$ cat src/rtl/seq_alu.sv
// seq_alu: registered ALU with a valid/ready request side and a one-cycle
// result pulse. Single-cycle ops finish in one cycle. When SEQ_ALU_MULDIV_EN
// is defined, an iterative unsigned multiply/divide unit is also built; it
// takes WIDTH+1 cycles per op. Without the macro, MULTU/DIVU are illegal ops.
`timescale 1ns/1ps
module seq_alu #(
   parameter  int WIDTH = 32,
   localparam int SHW   = $clog2(WIDTH)
) (
   input  logic             clk,
   input  logic             rst,
   input  logic             in_valid,
   output logic             in_ready,
   input  logic [3:0]       op,
   input  logic [WIDTH-1:0] x,
   input  logic [WIDTH-1:0] y,
   input  logic [SHW-1:0]   shamt,
   input  logic             clr_flags,
   output logic             out_valid,
   output logic [WIDTH-1:0] result_lo,
   output logic [WIDTH-1:0] result_hi,
   output logic [3:0]       flags
);

   typedef enum logic [1:0] {S_IDLE, S_MUL, S_DIV, S_DONE} state_e;

   typedef enum logic [3:0] {
      OP_ADD  = 4'd0,  OP_SUB  = 4'd1,  OP_AND  = 4'd2, OP_OR   = 4'd3,
      OP_LESS = 4'd4,  OP_PASS = 4'd5,  OP_SLL  = 4'd6, OP_SRL  = 4'd7,
      OP_SRA  = 4'd8,  OP_MULTU = 4'd9, OP_DIVU = 4'd10
   } op_e;

   state_e           state, state_nx;
   logic             accept;
   logic [WIDTH-1:0] add_res, sub_res;
   logic [WIDTH-1:0] alu_lo, alu_hi;
   logic             set_ovf, set_div0, set_ill;
   logic             start_mul, start_div;
   logic [2:0]       sticky_nx;

   assign accept  = in_valid && in_ready;
   assign add_res = x + y;
   assign sub_res = x - y;

   // Decode the request and compute every single-cycle result.
   always_comb begin
      // NOTE: every output of a combinational block gets a default first so
      // that no path leaves it unassigned and infers a latch.
      alu_lo    = '0;
      alu_hi    = '0;
      set_ovf   = 1'b0;
      set_div0  = 1'b0;
      set_ill   = 1'b0;
      start_mul = 1'b0;
      start_div = 1'b0;
      case (op_e'(op))
         OP_ADD: begin
            alu_lo  = add_res;
            set_ovf = (x[WIDTH-1] == y[WIDTH-1]) && (add_res[WIDTH-1] != x[WIDTH-1]);
         end
         OP_SUB: begin
            alu_lo  = sub_res;
            set_ovf = (x[WIDTH-1] != y[WIDTH-1]) && (sub_res[WIDTH-1] != x[WIDTH-1]);
         end
         OP_AND:  alu_lo = x & y;
         OP_OR:   alu_lo = x | y;
         OP_LESS: alu_lo = {{(WIDTH-1){1'b0}}, ($signed(x) < $signed(y))};
         OP_PASS: alu_lo = y;
         OP_SLL:  alu_lo = x << shamt;
         OP_SRL:  alu_lo = x >> shamt;
         OP_SRA:  alu_lo = $signed(x) >>> shamt;
`ifdef SEQ_ALU_MULDIV_EN
         OP_MULTU: start_mul = 1'b1;
         OP_DIVU: begin
            // Divide by zero finishes immediately with a defined result.
            if (y == '0) begin
               alu_lo   = '1;
               alu_hi   = x;
               set_div0 = 1'b1;
            end else begin
               start_div = 1'b1;
            end
         end
`endif
         default: set_ill = 1'b1;
      endcase
   end

   // Sticky flags: a clear drops the old bits, a completion setting a bit wins.
   assign sticky_nx = (clr_flags ? 3'b000 : flags[3:1])
                    | ({set_ill, set_div0, set_ovf} & {3{accept}});

`ifdef SEQ_ALU_MULDIV_EN
   // Iterative unit: work_hi/work_lo form the 2*WIDTH accumulator for
   // multiply, and the remainder/quotient pair for restoring division.
   logic [WIDTH-1:0] work_hi, work_lo, opnd;
   logic [SHW-1:0]   cnt;
   logic [WIDTH:0]   mul_sum, div_shift, div_diff;
   logic [WIDTH-1:0] step_hi, step_lo;
   logic             busy, last_step;

   assign busy      = (state == S_MUL) || (state == S_DIV);
   assign last_step = (cnt == SHW'(WIDTH-1));

   // One shift-add or one restoring-subtract step per cycle.
   always_comb begin
      mul_sum   = {1'b0, work_hi} + (work_lo[0] ? {1'b0, opnd} : '0);
      div_shift = {work_hi, work_lo[WIDTH-1]};
      div_diff  = div_shift - {1'b0, opnd};
      step_hi   = work_hi;
      step_lo   = work_lo;
      if (state == S_MUL) begin
         step_hi = mul_sum[WIDTH:1];
         step_lo = {mul_sum[0], work_lo[WIDTH-1:1]};
      end else if (div_diff[WIDTH]) begin
         step_hi = div_shift[WIDTH-1:0];
         step_lo = {work_lo[WIDTH-2:0], 1'b0};
      end else begin
         step_hi = div_diff[WIDTH-1:0];
         step_lo = {work_lo[WIDTH-2:0], 1'b1};
      end
   end

   // Latch operands at accept, then iterate while busy.
   always_ff @(posedge clk) begin
      if (rst) begin
         work_hi <= '0;
         work_lo <= '0;
         opnd    <= '0;
         cnt     <= '0;
      end else if (accept && (start_mul || start_div)) begin
         work_hi <= '0;
         work_lo <= start_mul ? y : x;
         opnd    <= start_mul ? x : y;
         cnt     <= '0;
      end else if (busy) begin
         work_hi <= step_hi;
         work_lo <= step_lo;
         cnt     <= cnt + SHW'(1);
      end
   end
`endif

   // State register.
   always_ff @(posedge clk) begin
      // NOTE: registers are written with non-blocking assignments so every
      // flop samples pre-edge values regardless of block ordering.
      if (rst) state <= S_IDLE;
      else     state <= state_nx;
   end

   // Next-state logic and handshake outputs.
   always_comb begin
      state_nx  = state;
      in_ready  = 1'b0;
      out_valid = 1'b0;
      case (state)
         S_IDLE: begin
            in_ready = 1'b1;
            if (in_valid) begin
               if (start_mul)      state_nx = S_MUL;
               else if (start_div) state_nx = S_DIV;
               else                state_nx = S_DONE;
            end
         end
`ifdef SEQ_ALU_MULDIV_EN
         S_MUL, S_DIV: if (last_step) state_nx = S_DONE;
`endif
         S_DONE: begin
            out_valid = 1'b1;
            state_nx  = S_IDLE;
         end
         default: state_nx = S_IDLE;
      endcase
   end

   // Result and flag registers; they hold until the next completion.
   always_ff @(posedge clk) begin
      if (rst) begin
         result_lo <= '0;
         result_hi <= '0;
         flags     <= 4'b0000;
      end else begin
         flags[3:1] <= sticky_nx;
         if (accept && !start_mul && !start_div) begin
            result_lo <= alu_lo;
            result_hi <= alu_hi;
            flags[0]  <= ({alu_hi, alu_lo} == '0);
         end
`ifdef SEQ_ALU_MULDIV_EN
         else if (busy && last_step) begin
            result_lo <= step_lo;
            result_hi <= step_hi;
            flags[0]  <= ({step_hi, step_lo} == '0);
         end
`endif
      end
   end

endmodule

$ cat config.mk
export PLATFORM = ihp-sg13g2
export DESIGN_NAME = seq_alu
export DESIGN_NICKNAME = d
export VERILOG_FILES = /design/src/rtl/seq_alu.sv
export SDC_FILE = /design/constraint.sdc
export NUM_CORES = 1
export LEC_CHECK = 0
export BUFFER_PORTS_ARGS = -buffer_cell sg13g2_buf_1
export CAP_MARGIN = 30
export CORE_MARGIN = 20
export CORE_UTILIZATION = 30
export CTS_BUF_LIST = sg13g2_buf_4 sg13g2_buf_8 sg13g2_buf_16
export DETAILED_ROUTE_END_ITERATION = 16
export GPL_ROUTABILITY_DRIVEN = 0
export HOLD_SLACK_MARGIN = 0.02
export PLACE_DENSITY = 0.55
export SLEW_MARGIN = 5
export SYNTH_ARGS = -nofsm -noshare
export SYNTH_HDL_FRONTEND = slang
export SYNTH_SLANG_ARGS = --single-unit
$ cat constraint.sdc
create_clock -name clk -period 6.4 [get_ports clk]
set_input_delay 0.64 -clock clk [delete_from_list [all_inputs] [get_ports clk]]
set_output_delay 0.64 -clock clk [all_outputs]
set_load 0.1 [all_outputs]
==> summary.md, run 1 <==
| Metric | Value |
|---|---|
| IO buf count | `113` |
| Status | `finished clean` |
| Final setup viols | `0` |
| Final Hold Viols | `0` |
| Cts-stage hold buffer count | `0` |
| Complex-gate fraction of the synthesized area | `23.7%` |
| Hold path startpoint | `flags[0]$_SDFFE_PP0P_` |
| Min-Delay Path Class | `reg -> reg` |
| Critical path data arrival time | `4.03 ns` |
| Max frequency | `252 MHz` |
| HPWL Detailed | `58600 um` |
| Antenna Nets Post-Route | `0` |
| Die width | `300 um` |
| Count of state elements after synthesis | `36` |
| Yosys warnings | `1` |
| Largest net degree at the start of global routing | `9` |
| Most frequent cells in the layout | `296 x buf_1, 197 x nor2_1, 163 x o21ai_1, 161 x nand2_1, 128 x a21oi_1` |
| Drc violations | `0` |
| Core Box Area | `66600 um^2` |
| WP data required | `6.46 ns` |
| Vias in the first global route | `12962` |
| Gr busiest metal | `Metal2` |
| Pre-CTS setup slack | `2.34 ns` |
| Layout cell share with drive strength beyond 1 | `2.37%` |
| Ys flop type | `dfrbpq_1` |
| Syn avg cell area | `11.5 um^2` |
| Commonest non-fill, non-tap cell in the layout | `buf_1` |
| Initial antenna violation count | `0` |
| RSZ-0062 raised after global routing | `false` |
| TritonCTS clock tree | `built` |
| End of the critical path | `flags[0]$_SDFFE_PP0P_` |
| Post-route setup slack | `2.43 ns` |
| Grt Metal3 use | `15.8%` |
| Vias/cell | `7.34` |
| Nets | `1933` |
| Synth Instances | `1762` |
| CTS clock-pin slew for the worst setup and hold paths | `0.03 ns` |
| Placed Area | `20200 um^2` |
| Period Utilization, post-route | `62.0%` |
| Simple-gate area share of the yosys netlist | `32.0%` |
| Fin crit period | `3.97 ns` |
| Die area | `89900 um^2` |
| Detailed Routing Iterations Pass 1 | `5` |
| Starting DRT DRC Count | `1307` |
| Peak VDD IR | `0.839 mV` |
| Total Power | `1.16 mW` |
| Crit-path max FO | `8` |
| Cts repair resizes | `0` |
| Number of cells on the worst reg-to-reg path | `13` |
| TritonCTS Sinks | `36` |
| DR WL/cell | `37.1 um` |
| Via count | `13643` |
| Max Slew Vio Count | `0` |
| Largest family of logic cells by synthesized area | `simple AND/OR/NAND/NOR gates` |
| Static Leak | `2920 nW` |
| Clock Skew | `0.00758 ns` |
| CP Launch Type | `input port` |
| Tap cell count | `0` |
| Total grt overflow | `0` |
| Max-cap violations | `0` |
| Clk root buf | `buf_8` |
| # rows | `68` |
| Num CTS Buffers | `9` |
| Antenna Cells | `0` |
| Metal2 usage | `23.1%` |
| I/O pin cnt | `147` |
| Critical path class | `in -> reg` |
| Critical Path Source | `shamt[0]` |
| Initial core utilization | `30.4%` |
| Reg-to-reg startpoint | `state[0]$_SDFFE_PP0P_` |
| Netlist Area Pre-Place | `20200 um^2` |
| Die H | `300 um` |
| Xor/xnor share of the synthesized area | `3.37%` |
| RR Endpoint | `flags[0]$_SDFFE_PP0P_` |
| Number of post-CTS setup repair buffers | `0` |
| Post-synth cell types | `45` |
| Final setup TNS | `0 ns` |
| Power Dens Cells | `56.9 nW/um^2` |
| Max Root-Sink Buffers | `2` |
| Area Overhead vs Synth | `0.834%` |
| Reg2reg setup slack | `4.22 ns` |
| WL final | `68900 um` |
| Seq/Total Area, Yosys | `8.71%` |
| Max-fanout violation count | `0` |
| Critical Path Sink Type | `register` |
| Worst-Margin Slew | `0.763 ns` |
| GRT Total Usage | `9.76%` |
| H-Tree Depth | `3` |
| Max transition margin | `69.6%` |
| Final Cell Area | `20400 um^2` |
| Metal4 usage | `0.948%` |
| Skew-Pair Late Insertion Delay | `0.18 ns` |
| Post-synthesis mux area share | `17.3%` |
| First-pass GRT wire length | `99300 um` |
| Final core utilization | `30.6%` |
[how the worst min path moves through the flow]
stage / endpoint / slack [ns] / cells after the start
floorplan: flags[0]$_SDFFE_PP0P_ / 0.54 / 2
global placement: flags[0]$_SDFFE_PP0P_ / 0.28 / 2
detailed placement: flags[0]$_SDFFE_PP0P_ / 0.29 / 2
CTS: flags[0]$_SDFFE_PP0P_ / 0.30 / 2
global route: flags[3]$_SDFF_PP0_ / 0.31 / 2
finish: flags[0]$_SDFFE_PP0P_ / 0.29 / 2
[final cells by class]
class | count | area [um^2]
fillers | 4710 | 46200
multi-input cells | 1396 | 15500
repair buffers | 296 | 2150
flip-flops and latches | 36 | 1760
tie cells | 69 | 501
inverters | 48 | 285
clock buffers | 9 | 212
clock inverters | 4 | 21.8
[worst max-delay path, stage by stage]
cell and delay (ns):
buf_1 0.16, buf_1 0.23, buf_1 0.20, buf_1 0.26
buf_1 0.34, mux4_1 0.33, mux2_1 0.15, nand2_1 0.05
o21ai_1 0.10, nand3_1 0.09, nand3_1 0.10, a221oi_1 0.34
nand2_1 0.13, or4_1 0.26, nor4_2 0.20, nand4_1 0.17
nor2_2 0.08, nand4_1 0.10, o21ai_1 0.10
[per-stage QoR]
step	cells	hold WS, ns
after global routing	1858	0.314
after detailed placement	1845	0.291
after global placement	1845	0.285
after CTS	1858	0.300
after floorplan	1829	0.541
final	1858	0.291
[flip-flops by register name, indices dropped and copies added, names as in the netlist]
register and cells:
result_lo 32, state 1, flags 3
[report_power, final]
group	total (mW)	switching (mW)	internal, mW
sequential	0.328	0.00476	0.323
combinational	0.661	0.443	0.219
clock	0.173	0.0654	0.105
[layer usage]
| metal | wire length (um) | share of wire, % |
|---|---|---|
| Metal2 | 30900 | 45 |
| Metal5 | 177 | 0.26 |
| Metal3 | 31400 | 46 |
| Metal4 | 6390 | 9.3 |
[cell usage after synthesis (38+ instances only)]
cell        n  area share [%]
and2_1     58             2.6
nor2_1    197             7.1
a221oi_1   73             5.2
nand3_1    52             2.3
mux4_1     42             7.9
nor3_1     66             3.0
mux2_1    103             9.2
inv_1      43             1.2
a21oi_1   128             5.7
a22oi_1    43             2.3
o21ai_1   163             7.3
nor2b_1    38             1.7
buf_1     198             7.1
nand2_1   161             5.8
nand2b_1   54             2.4
buf_2      45             2.0
a21o_1     42             2.6
[cells by family after synthesis]
logic type,after synthesis
xor gates and xnor gates,47
AOI/OAI and AO/OA,456
DFF,36
muxes,147
buffers and inverters,328
other,2
and+or+nand+nor,746
Note: power is estimated with default switching activity, not from simulation.
==> run 2, diff against run 1 <==
--- a/config.mk
+++ b/config.mk
@@ -5,6 +5,7 @@
 export SDC_FILE = /design/constraint.sdc
 export NUM_CORES = 1
 export LEC_CHECK = 0
+export ABC_AREA = 1
 export BUFFER_PORTS_ARGS = -buffer_cell sg13g2_buf_1
 export CAP_MARGIN = 30
 export CORE_MARGIN = 20
@@ -13,7 +14,7 @@
 export DETAILED_ROUTE_END_ITERATION = 16
 export GPL_ROUTABILITY_DRIVEN = 0
 export HOLD_SLACK_MARGIN = 0.02
-export PLACE_DENSITY = 0.55
+export PLACE_DENSITY = 0.58
 export SLEW_MARGIN = 5
 export SYNTH_ARGS = -nofsm -noshare
 export SYNTH_HDL_FRONTEND = slang
==> constraint.sdc (replaced) <==
create_clock -name clk -period 3.4 [get_ports clk]
set_input_delay 0.34 -clock clk [delete_from_list [all_inputs] [get_ports clk]]
set_output_delay 0.34 -clock clk [all_outputs]
set_load 0.1 [all_outputs]
==> run 2 against run 1 <==
Effect of this change: the run now ends with setup timing unresolved; sequential power is 89% higher; die area fell by 20%; wire length decreased by 21%; flip-flop and latch count is the same; first-iteration DRC count shrank 30%; critical path depth up 24; sequential share of layout area grew 0.40 points.
==> summary.md, run 2 <==
| Metric | Value |
|---|---|
| Area Overhead vs Synth | `24.9%` |
| Min-Delay Path Class | `reg -> reg` |
| Net Sw Frac | `42.3% (-1.8 points)` |
| Vias in the first global route | `11703 (-9.7%)` |
| Commonest non-fill, non-tap cell in the layout | `buf_1` |
| Critical path class | `in -> reg` |
| DR WL/cell | `26.0 um (-30%)` |
| Vias/cell | `5.88 (-20%)` |
| RR Endpoint | `flags[0]$_SDFFE_PP0P_` |
| Slowest-stage cell, CP | `a221oi_1` |
| Pre-CTS setup slack | `-0.175 ns (-2.51 ns)` |
| Initial core utilization | `30.7% (+0.34 points)` |
| I/O pin cnt | `147 (unchanged)` |
| IO buf count | `113 (unchanged)` |
| Dominant cell type by area after synthesis | `a21oi_1` |
| Peak VDD IR | `1.86 mV (+120%)` |
| Layout cell share with drive strength beyond 1 | `8.00% (+5.6 points)` |
| Detailed Routing Iterations Pass 1 | `5 (unchanged)` |
| Final core utilization | `38.4% (+7.7 points)` |
| Largest regs | `result_lo x32, flags x3, state x1` |
| Reg2reg setup slack | `0.63 ns (-3.59 ns)` |
| Period Utilization, post-route | `104%` |
| Max-cap violations | `0 (unchanged)` |
| Skew-Pair Late Insertion Delay | `0.17 ns (about the same)` |
| Cts-stage hold buffer count | `0 (unchanged)` |
| Die area | `71900 um^2 (-20%)` |
| WP data required | `3.45 ns (-3.01 ns)` |
| Nets | `2176 (+13%)` |
| TritonCTS Sinks | `36 (unchanged)` |
| Syn avg cell area | `9.75 um^2 (-15%)` |
| Hold path startpoint | `flags[3]$_SDFF_PP0_` |
| CP Launch Type | `input port` |
| Final setup viols | `1 (+1)` |
| # rows | `59 (-13%)` |
| Critical Path Most Common Cell | `buf_1` |
| Synth area leaders | `a21oi_1 14%, nand2_1 12%, dfrbpq_1 11%` |
| Post-synth top cells | `252 x nand2_1, 245 x a21oi_1, 193 x inv_1, 162 x o21ai_1, 161 x nor2_1` |
| Count leader, synth | `nand2_1` |
| CTS clock-pin slew for the worst setup and hold paths | `0.03 ns (about the same)` |
| Crit-path max FO | `8 (unchanged)` |
| Drc violations | `0 (unchanged)` |
| Yosys warnings | `1 (unchanged)` |
| TritonCTS clock tree | `built` |
| Clock network fraction of design power | `15.7% (+0.8 points)` |
| Worst-Margin Slew | `0.492 ns (-0.272 ns)` |
| Number of cells on the worst reg-to-reg path | `25 (+12)` |
| Max transition margin | `80.4% (+11 points)` |
| Antenna Nets Post-Route | `0 (unchanged)` |
| Seq/Total Area, Yosys | `11.3% (+2.6 points)` |
| Hold Slack | `0.300 ns (+0.00905 ns)` |
| Ys flop type | `dfrbpq_1` |
| Final setup TNS | `-0.139 ns (-0.139 ns)` |
| Delay of the slowest critical-path stage | `0.16 ns (-0.18 ns)` |
| Netlist Area Pre-Place | `15600 um^2 (-23%)` |
| RSZ-0062 raised after global routing | `true` |
| Total grt overflow | `0 (unchanged)` |
| Static Leak | `1990 nW (-32%)` |
| Min-Delay Path Depth | `2 (unchanged)` |
| Tap cell count | `0 (unchanged)` |
| Filler cells | `3612 (-23%)` |
| Most flop-heavy register | `result_lo` |
| Total net switching power | `854 uW (+67%)` |
| Starting DRT DRC Count | `918 (-30%)` |
| Via count | `12361 (-9.4%)` |
| Hold worst-path end | `flags[3]$_SDFF_PP0_` |
| Critical Path Sink Type | `register` |
| Status | `finished with violations` |
| P_int | `1.16 mW (+80%)` |
| Yosys top cell area share | `14.2% (+5.0 points)` |
| Clock Skew | `0.00173 ns (-0.00585 ns)` |
| Final Hold Viols | `0 (unchanged)` |
| Die width | `268 um (-11%)` |
| Reg power frac | `30.7% (+2.5 points)` |
| Power Dens Cells | `103 nW/um^2 (+82%)` |
| Core Box Area | `50800 um^2 (-24%)` |
| Fin crit period | `3.54 ns` |
| Combinational group share of total power | `53.5% (-3.4 points)` |
| Critical path data arrival time | `3.59 ns (-0.44 ns)` |
| GRT Total Usage | `9.52% (-0.24 points)` |
| Synth Instances | `1603 (-9.0%)` |
| Count of state elements after synthesis | `36 (unchanged)` |
| Max Root-Sink Buffers | `2 (unchanged)` |
| Num CTS Buffers | `9 (unchanged)` |
| Max Slew Vio Count | `0 (unchanged)` |
| WL final | `54700 um (-21%)` |
| Failing checks | `setup timing` |
| Largest net degree at the start of global routing | `9 (unchanged)` |
| Post-route setup slack | `-0.139 ns (-2.57 ns)` |
| Die H | `268 um (-11%)` |
| HPWL Detailed | `47700 um (-19%)` |
| Max-fanout violation count | `0 (unchanged)` |
| Initial antenna violation count | `0 (unchanged)` |
| Antenna Cells | `0 (unchanged)` |
| Max frequency | `283 MHz` |
| Most frequent cells in the layout | `509 x buf_1, 246 x nand2_1, 237 x a21oi_1, 196 x inv_1, 162 x o21ai_1` |
| Reg-to-reg startpoint | `state[0]$_SDFFE_PP0P_` |
| Clk root buf | `buf_8` |
| First-pass GRT wire length | `80000 um (-19%)` |
| Post-synth cell types | `39 (-13%)` |
| Max reg flops | `32 (unchanged)` |
| H-Tree Depth | `3 (unchanged)` |
| Total Power | `2.02 mW (+74%)` |
[run 2: power groups by stage]
stage	registers (mW)	clock network (mW)	logic, mW
finish	0.620	0.317	1.08
global route	0.623	0.345	1.17
CTS	0.621	0.324	1.01
detailed placement	0.626	0	1.01
global placement	0.625	0	0.997
floorplan	0.727	0	0.597
[run 2: final cells by class]
class | count | area, um^2 | area share, %
clock buffer | 9 | 212 | 1.09
multi-input combinational | 1229 | 11500 | 58.8
inverter | 200 | 1110 | 5.67
sequential | 36 | 1760 | 9.04
clock inverter | 4 | 21.8 | 0.112
tie | 69 | 501 | 2.57
timing repair buffer | 554 | 4430 | 22.7
[run 2: worst max-delay path by stage]
| stage | startpoint | end | cells past startpoint |
|---|---|---|---|
| floorplan | x[1] | flags[0]$_SDFFE_PP0P_ | 51 |
| global placement | shamt[0] | flags[0]$_SDFFE_PP0P_ | 31 |
| detailed placement | x[1] | flags[0]$_SDFFE_PP0P_ | 41 |
| CTS | shamt[1] | flags[0]$_SDFFE_PP0P_ | 31 |
| global route | shamt[0] | result_lo[4]$_SDFFE_PP0P_ | 43 |
| finish | shamt[0] | result_lo[4]$_SDFFE_PP0P_ | 43 |
[run 2: critical path, delay by kind of cell]
kind            cells  cell delay [ns]
compound gates      8             0.74
simple gates        5             0.35
buf+inv            30             2.16
[run 2: cell families after synthesis]
family,share of synthesized area [%]
xor+xnor,2.60
flops,11.3
buf+inv,15.8
other cells,0.0929
simple gates,37.2
mux,4.06
compound gates,28.9
[run 2: timing repair]
action	CTS	global route
endpoints found under the setup margin	1	7
resized for setup	1	37
pin swaps	0	23
setup buffers	0	70
cloned	0	0
[run 2: routing by layer]
layer / routed length [um] / vias up / track usage (%)
Metal4: 3720 / 12 / 0.548
Metal3: 25100 / 554 / 15.9
Metal1: - / 6207 / -
Metal5: 113 / - / 0
Metal2: 25800 / 5588 / 22.3
[run 2: per-stage QoR]
| stage | area (um^2) | cells |
|---|---|---|
| 6_report | 19500 | 2101 |
| 5_1_grt | 19500 | 2101 |
| 4_1_cts | 18800 | 2032 |
| 3_5_place_dp | 18500 | 2019 |
| 3_3_place_gp | 18500 | 2018 |
| 2_1_floorplan | 16100 | 1670 |
